[src/rtl/quad_or.sv]
// quad_or: WIDTH-lane bitwise OR with a combinational result (y) and a
// load-captured registered copy (y_q, q_valid). Synchronous active-low reset.
// Optional status outputs (any_q, all_q, ones_q) are enabled by defining
// QUAD_OR_STATUS_EN; they are registered from the same next-state value as y_q.

module quad_or_lane (
    input  logic i_a,
    input  logic i_b,
    output logic o_y
);
    // Single OR lane; an X on either input stays confined to this lane.
    assign o_y = i_a | i_b;
endmodule

module quad_or #(
    parameter int WIDTH = 4
) (
    input  logic                         clk,
    input  logic                         rst_n,
    input  logic [WIDTH-1:0]             a,
    input  logic [WIDTH-1:0]             b,
    input  logic                         load,
    output logic [WIDTH-1:0]             y,
    output logic [WIDTH-1:0]             y_q,
    output logic                         q_valid
`ifdef QUAD_OR_STATUS_EN
    ,
    output logic                         any_q,
    output logic                         all_q,
    output logic [$clog2(WIDTH+1)-1:0]   ones_q
`endif
);
    localparam int ONES_W = $clog2(WIDTH + 1);

    logic [WIDTH-1:0] w_or;
    logic [WIDTH-1:0] r_y_q;
    logic             r_valid;

    // One independent OR cell per lane; no cross-lane logic anywhere.
    for (genvar i = 0; i < WIDTH; i++) begin : g_lane
        quad_or_lane u_lane (
            .i_a (a[i]),
            .i_b (b[i]),
            .o_y (w_or[i])
        );
    end

    assign y       = w_or;
    assign y_q     = r_y_q;
    assign q_valid = r_valid;

    // Capture register: reset wins over load, otherwise hold.
    always_ff @(posedge clk) begin
        if (!rst_n) begin
            r_y_q   <= '0;
            r_valid <= 1'b0;
        end else if (load) begin
            r_y_q   <= w_or;
            r_valid <= 1'b1;
        end
    end

`ifdef QUAD_OR_STATUS_EN
    logic [ONES_W-1:0] w_ones_nxt;
    logic              r_any;
    logic              r_all;
    logic [ONES_W-1:0] r_ones;

    // Population count of the value about to be captured.
    always_comb begin
        w_ones_nxt = '0;
        for (int i = 0; i < WIDTH; i++)
            w_ones_nxt = w_ones_nxt + ONES_W'(w_or[i]);
    end

    // Status registered from the same next-state as y_q so it is never a cycle behind.
    always_ff @(posedge clk) begin
        if (!rst_n) begin
            r_any  <= 1'b0;
            r_all  <= 1'b0;
            r_ones <= '0;
        end else if (load) begin
            r_any  <= |w_or;
            r_all  <= &w_or;
            r_ones <= w_ones_nxt;
        end
    end

    assign any_q  = r_any;
    assign all_q  = r_all;
    assign ones_q = r_ones;
`endif

endmodule

[config.mk]
export PLATFORM = asap7
export DESIGN_NAME = quad_or
export DESIGN_NICKNAME = d
export VERILOG_FILES = /design/src/rtl/quad_or.sv
export SDC_FILE = /design/constraint.sdc
export NUM_CORES = 1
export LEC_CHECK = 0
export ABC_AREA = 1
export BUFFER_PORTS_ARGS = -buffer_cell BUFx3_ASAP7_75t_R
export CAP_MARGIN = 20
export CORE_AREA = 1.5 1.5 5.6 5.8
export CORNER = BC
export DETAILED_ROUTE_END_ITERATION = 8
export DIE_AREA = 0 0 7.1 7.3
export GPL_ROUTABILITY_DRIVEN = 0
export PLACE_DENSITY_LB_ADDON = 0.3
export SLEW_MARGIN = 20
export SYNTH_ARGS = -nofsm -noshare
export SYNTH_HDL_FRONTEND = slang
export SYNTH_SLANG_ARGS = --single-unit
[constraint.sdc]
# times in ps, capacitances in fF
create_clock -name clk -period 113 [get_ports clk]
set_clock_uncertainty 5 [all_clocks]
set_input_delay 22.6 -clock clk [delete_from_list [all_inputs] [get_ports clk]]
set_output_delay 22.6 -clock clk [all_outputs]
set_load 0.5 [all_outputs]
; ---- Word-level counts from Yosys, hierarchy flattened
; Index checks and enable logic that the tools add are counted.
[classes]
bitwise = 4
[op_table]
columns = op, count
row1 = $or 1x1->1, 4
[totals]
register_bits = 5
input_bits = 11
out_inout_bits = 9
word_cells = 6

; ---- Logic depth before layout (Yosys ltp)
; Gate-level depths: netlist (run 1).
[depth]
depth_word = 1
mapped_depth = 4
mapped_depth_nobuf = 3

; ---- Hierarchy
; Synthesis (run 1) repeated with hierarchy kept, for this count alone.
[hier_totals]
hier_cells = 38
area_unflattened_um2 = 5.059
[by_module_without_submodules]
columns = module, instances, cells_per_inst, area_per_inst_um2
row1 = quad_or, 1, 26, 4.010
row2 = quad_or_lane, 4, 3, 0.262

; ---- Worst setup path after synthesis (run 1)
; No wires, ideal clock.
[synth_timing]
path_type = flip-flop to flip-flop
from = register, netlist name y_q[0]
to = register r_y_q[0] (netlist: y_q[0])
setup_time_ps = 14.3
arrival_time_ps = 69.0
slack_ps = 24.7
stages_incl_launch_ff = 4
n_path_buf = 0
path_cell_list = DFFHQNx1 -> INVx8 -> NAND2x2 -> AOI21x1
[synth_lines]
columns = element, line_no
row1 = to (signal assigned), 58  ; r_y_q <= w_or;
row2 = to (decl), 36  ; logic [WIDTH-1:0] r_y_q;

; ---- Worst setup path after layout (run 1)
[layout_timing]
from = register r_y_q[3] (netlist: y_q[3])
to = output port y_q[3]
[layout_lines]
columns = element, line_no
row1 = to (decl), 24  ; output logic [WIDTH-1:0] y_q,
; No word-level cell between the ends.

==> metrics.md, run 1 <==
| Metric | Value |
|---|---|
| DRT Pass-1 Iters | 1 |
| CTS Buf Count | 3 |
| CTS tree | done |
| IO buf count | 19 |
| Pre-CTS WS | 16.1 ps |
| Peak supply drop | 6.06 mV |
| Die height | 7.30 µm |
| PwrDens | 27900 nW/µm² |
| Final Instance Area | 7.70 µm² |
| Max-Cap Viols | 0 |
| Non-filler cells, final | 87 |
| DR vias | 350 |
| Sequential area share after synthesis | 30.6% |
| Slew Viols, Final | 0 |
| Die width | 7.10 µm |
| Fillers | 97 |
| Worst r2r path cells | 4 |
| Class of the worst hold path | input port to flop |
| Library cells used by synthesis | 12 |
| Overflow after GRT | 0 |
| Fin crit share | 109% |
| Largest net degree at the start of global routing | 7 |
| Final hold violation count | 0 |
| Starting density of the core | 29.1% |
| NumNets Final | 69 |
| Post-Syn Area | 4.77 µm² |
| Crit path from | y_q[3]$_SDFFE_PN0P_ |
| Mapped Cells | 34 |
| Residual DRC count | 0 |
| Drt wl/cell | 1.02 µm |
| Vias in the first global route | 379 |
| TNS Setup | -30.5 ps |
| Setup ws final | -10.3 ps |
| Detail Route Antenna Nets | 0 |
| Vias per Instance | 4.02 |
| Share of the synthesized area in the top cell type | 30.6% |
| Clock latency on the worst-skew pair | 26 ps |
| Syn Nets | 45 |
| Peak Freq | 8110 MHz |
| Critical Path Sink Type | primary output |
| Placed cells | 78 |
| Setup crit end | y_q[3] |
| Worst Tran Pin Value | 35.7 ps |
| R2R Path End | y_q[0]$_SDFFE_PN0P_ |
| DRT Wirelength | 89 µm |
| Yosys top cell by area | DFFHQNx1 |
| Syn_area_per_cell | 0.140 µm² |
| Ys Warns | 1 |
| R2R Setup Slk | 13 ps |
| Startpoint Class | flop |
| Initial DRC Count | 0 |
| Final Util | 46.9% |
| Clock Sinks | 5 |
| CP Max Fanout | 2 |
| Row cnt | 15 |
| DP HPWL | 80.3 µm |
| Failing checks | setup timing |
| Cell leakage power | 5.08 nW |
| Worst R2R Start | y_q[0]$_SDFFE_PN0P_ |
| Yosys reg bits | 5 |
| Crit Path Class | flop to primary output |
| Clock Path Buffers | 2 |
| Dpl cell area | 6.75 µm² |
| Share of cells above drive strength 1 | 78.9% |
| Synth-to-Final Area Change | 61.5% |
| Setup violators final | 3 |
| Slew margin rel. | 88.8% |
| First-pass GRT wire length | 145 µm |
| Tmin final | 123 ps |
| Die area | 51.8 µm² |
| # H-tree levels | 1 |
| # IOs | 20 |
| Worst path required time | 85 ps |
| Core ar. | 16.4 µm² |
| Clk root buf | BUFx2 |
| Worst EP arrival | 96 ps |
| Final Power | 0.214 mW |
| Worst hold slack | 2.13 ps |
| Reg clk slew, reported paths | 9 ps |
| Outcome | finished, violations left |
| Hold Path Depth | 2 |
| ANT cells | 0 |
| Main area contributors after synthesis | DFFHQNx1, NAND2x2, AOI21x1, OAI21x1, INVx8 |
| RSZ-0062 raised after global routing | yes |
| Tot GR Track Use | 2.38% |
## worst max-delay path, stage by stage (launching register included)
cell	delay, ps
DFFHQNx2	50
INVx8	8
BUFx6f	11
## kinds of logic (layout without fill, tap and decap cells)
| group | count (synthesis) | in the layout | share of synthesized area, % |
|---|---|---|---|
| simple gates | 8 | 8 | 19.6 |
| compound gates | 9 | 9 | 21.7 |
| flops | 5 | 5 | 30.6 |
| buf+inv | 12 | 35 | 28.1 |
## what timing repair did
action | in CTS | in global routing
endpoints found under the setup margin | 4 | 5
endpoints found under the hold margin | 0 | 0
hold buffers | 0 | 0
setup buffers | 4 | 1
gates resized for setup | 6 | 0
## cells in the final DEF, fill, tap and decap left out, types with 3 or more instances in the layout
| cell | count |
|---|---|
| BUFx3 | 21 |
| BUFx6f | 3 |
| BUFx2 | 4 |
| OR2x2 | 4 |
| OAI21x1 | 4 |
| AOI21x1 | 4 |
| NAND2x2 | 4 |
| INVx8 | 3 |
| DFFHQNx2 | 3 |
## power by group
part	switching, mW	internal, mW
clock network	0.0280	0.0464
registers	0.00605	0.0724
logic	0.0248	0.0369
## layout make-up
| type | instances | area [µm²] | area share (%) |
|---|---|---|---|
| clock buffers | 4 | 0.292 | 3.79 |
| repair buffers | 24 | 2.27 | 29.5 |
| inverters | 7 | 0.787 | 10.2 |
| multi-input cells | 17 | 1.97 | 25.6 |
| flip-flops and latches | 5 | 1.50 | 19.5 |
| well taps | 30 | 0.875 | 11.4 |
## layer usage
layer	wire (µm)	share of wire, %	vias up	GRT usage [%]
M7	0	0	-	0
M6	0	0	0	0
M5	13	15	0	2.21
M4	12	13	15	2.43
M3	37	42	25	4.10
M2	26	29	166	3.29
M1	-	-	144	-
## cell usage after synthesis
| cell | count |
|---|---|
| AOI21x1 | 4 |
| BUFx12f | 1 |
| BUFx2 | 4 |
| DFFHQNx1 | 5 |
| INVx1 | 2 |
| INVx11 | 1 |
| INVx3 | 1 |
| INVx8 | 3 |
| NAND2x2 | 4 |
| OA21x2 | 1 |
| OAI21x1 | 4 |
| OR2x2 | 4 |
## flip-flops by register name, indices dropped and copies added, names as in the netlist
signal   count
y_q          4
q_valid      1
## worst min path at each step
stage                     startpoint                    to  slack (ps)
after detailed placement       rst_n  q_valid$_SDFFE_PN0P_          30
after global placement         rst_n  q_valid$_SDFFE_PN0P_          30
after floorplan                rst_n  q_valid$_SDFFE_PN0P_          18
after global routing           rst_n  q_valid$_SDFFE_PN0P_           2
after CTS                      rst_n  q_valid$_SDFFE_PN0P_           2
final                          rst_n  q_valid$_SDFFE_PN0P_           2
No activity file was read; power rests on OpenSTA's default activity.
==> run 2, diff against run 1 <==
Settings changed: CORE_AREA 1.5 1.5 5.6 5.8 to 1 1 5.1 5.3, DIE_AREA 0 0 7.1 7.3 to 0 0 6.1 6.3, SLEW_MARGIN 20 to default.
==> run 2 against run 1 <==
- the run still ends with setup timing unresolved
- combinational power about the same
- register-to-register slack about the same
- first-iteration DRC count unchanged
- total power increased by 0.63%
- sequential share of layout area unchanged
- core utilization unchanged
- sequential power about the same
- critical path depth unchanged
- fmax decreased by 0.13%
- non-clock buffer count unchanged
- clock power increased by 2%
- critical path type unchanged
- clock-buffer cell count unchanged
==> metrics.md, run 2 (synthesis results as in run 1) <==
| Metric | Value |
|---|---|
| Slew margin rel. | 88.8% |
| Vias per Instance | 3.82 |
| TNS Setup | -31.1 ps |
| CP Max Fanout | 2 |
| Largest register FFs | 4 |
| Crit path from | y_q[0]$_SDFFE_PN0P_ |
| # IOs | 20 |
| Worst r2r path cells | 4 |
| Clock Path Buffers | 2 |
| PwrDens | 28000 nW/µm² |
| Worst R2R Start | y_q[3]$_SDFFE_PN0P_ |
| Critical Path Sink Type | primary output |
| Startpoint Class | flop |
| Reg clk slew, reported paths | 10 ps |
| DRT Pass-1 Iters | 1 |
| Area of the multi-input gates | 1.97 µm² |
| Clock Sinks | 5 |
| Cell leakage power | 5.08 nW |
| CTS tree | done |
| Peak supply drop | 5.03 mV |
| Placed cells | 78 |
| Worst path required time | 85 ps |
| DRT Wirelength | 78 µm |
| ANT cells | 0 |
| Initial DRC Count | 0 |
| Fin crit share | 109% |
| NumNets Final | 69 |
| FF+latch area | 1.50 µm² |
| R2R Setup Slk | 13 ps |
| Hold-fix buffers, CTS | 0 |
| Crit path buf inv count | 2 |
| Commonest non-fill, non-tap cell in the layout | BUFx3 |
| Clock latency on the worst-skew pair | 26 ps |
| IO buf count | 19 |
| Hold path start | rst_n |
| Critical-path cell list | INVx8 > BUFx6f |
| First-pass GRT wire length | 129 µm |
| Starting density of the core | 29.1% |
| Peak Freq | 8100 MHz |
| Slew Viols, Final | 0 |
| Synth-to-Final Area Change | 61.5% |
| Family with the most delay on the worst path | flip-flops |
| Failing checks | setup timing |
| Die area | 38.4 µm² |
| Worst hold slack | 1.65 ps |
| Tot GR Track Use | 2.96% |
| Vias in the first global route | 346 |
| Largest net degree at the start of global routing | 7 |
| Setup violators final | 4 |
| Final Power | 0.216 mW |
| Drt wl/cell | 0.897 µm |
| Cell depth of the worst setup path | 2 |
| Max-Cap Viols | 0 |
| Setup crit end | y_q[0] |
| Tmin final | 123 ps |
| Outcome | finished, violations left |
| Clk root buf | BUFx2 |
| # H-tree levels | 1 |
| Crit Path Class | flop to primary output |
| Core ar. | 16.4 µm² |
| RSZ-0062 raised after global routing | yes |
| Die width | 6.10 µm |
| Pre-CTS WS | 16.2 ps |
| DR vias | 332 |
| Worst EP arrival | 96 ps |
| Share of cells above drive strength 1 | 78.9% |
| CP max stage delay | 50 ps |
| Class of the worst hold path | input port to flop |
| Non-filler cells, final | 87 |
| Residual DRC count | 0 |
| Fillers | 103 |
| CTS Buf Count | 3 |
| Detail Route Antenna Nets | 0 |
| Overflow after GRT | 0 |
| R2R Path End | y_q[3]$_SDFFE_PN0P_ |
| Row cnt | 15 |
| CP max-delay cell | DFFHQNx2 |
| Worst Tran Pin Value | 35.8 ps |
| Final hold violation count | 0 |
| DP HPWL | 67.9 µm |
| Setup ws final | -10.5 ps |
| Die height | 6.30 µm |
==> run 2: cell counts in the layout (fill, tap and decap cells not counted) <==
No cell type changed its count.
==> run 2: metrics by stage <==
step / util, % / area (µm²)
6_report: 46.9 / 7.70
5_1_grt: 46.9 / 7.70
4_1_cts: 46.4 / 7.61
3_5_place_dp: 41.2 / 6.75
3_3_place_gp: 41.2 / 6.75
2_1_floorplan: - / 4.77
==> run 2: cell type report <==
| type | count | share of cell area, % |
|---|---|---|
| multi-input cells | 17 | 25.6 |
| flip-flops and latches | 5 | 19.5 |
| well taps | 30 | 11.4 |
| repair buffers | 24 | 29.5 |
| inverters | 7 | 10.2 |
| clock buffers | 4 | 3.79 |
==> run 2: where the power goes <==
part	switching, mW	internal, mW	total, mW
combinational	0.0246	0.0369	0.0616
clock	0.0295	0.0464	0.0759
sequential	0.00602	0.0723	0.0784
total	0.0602	0.156	0.216
==> run 2: worst min-delay path by stage <==
stage | to | slack [ps] | depth (start not counted)
finish | q_valid$_SDFFE_PN0P_ | 2 | 2
global route | q_valid$_SDFFE_PN0P_ | 2 | 2
CTS | q_valid$_SDFFE_PN0P_ | 1 | 2
detailed placement | q_valid$_SDFFE_PN0P_ | 30 | 2
global placement | q_valid$_SDFFE_PN0P_ | 30 | 2
floorplan | q_valid$_SDFFE_PN0P_ | 18 | 1
==> run 2: layer usage <==
layer,vias up,track usage (%),routed length (µm)
M1,144,-,-
M5,0,4.13,9
M2,152,5.22,28
M4,12,1.38,9
M3,24,4.31,30
M7,-,0,0
M6,0,0,0
==> run 2: repair_timing <==
action                                  in CTS  in global routing
setup buffers                                4                  1
gates resized for setup                      6                  0
endpoints found under the setup margin       4                  5
hold endpoints to repair                     0                  0
==> run 2: worst register-to-register path, delay by kind of cell, from the launching register on <==
kind                   cells  stage delay [ps]
DFF                        1               50
and+or+nand+nor            1                6
AOI/OAI and AO/OA          1                7
buffers and inverters      2               22
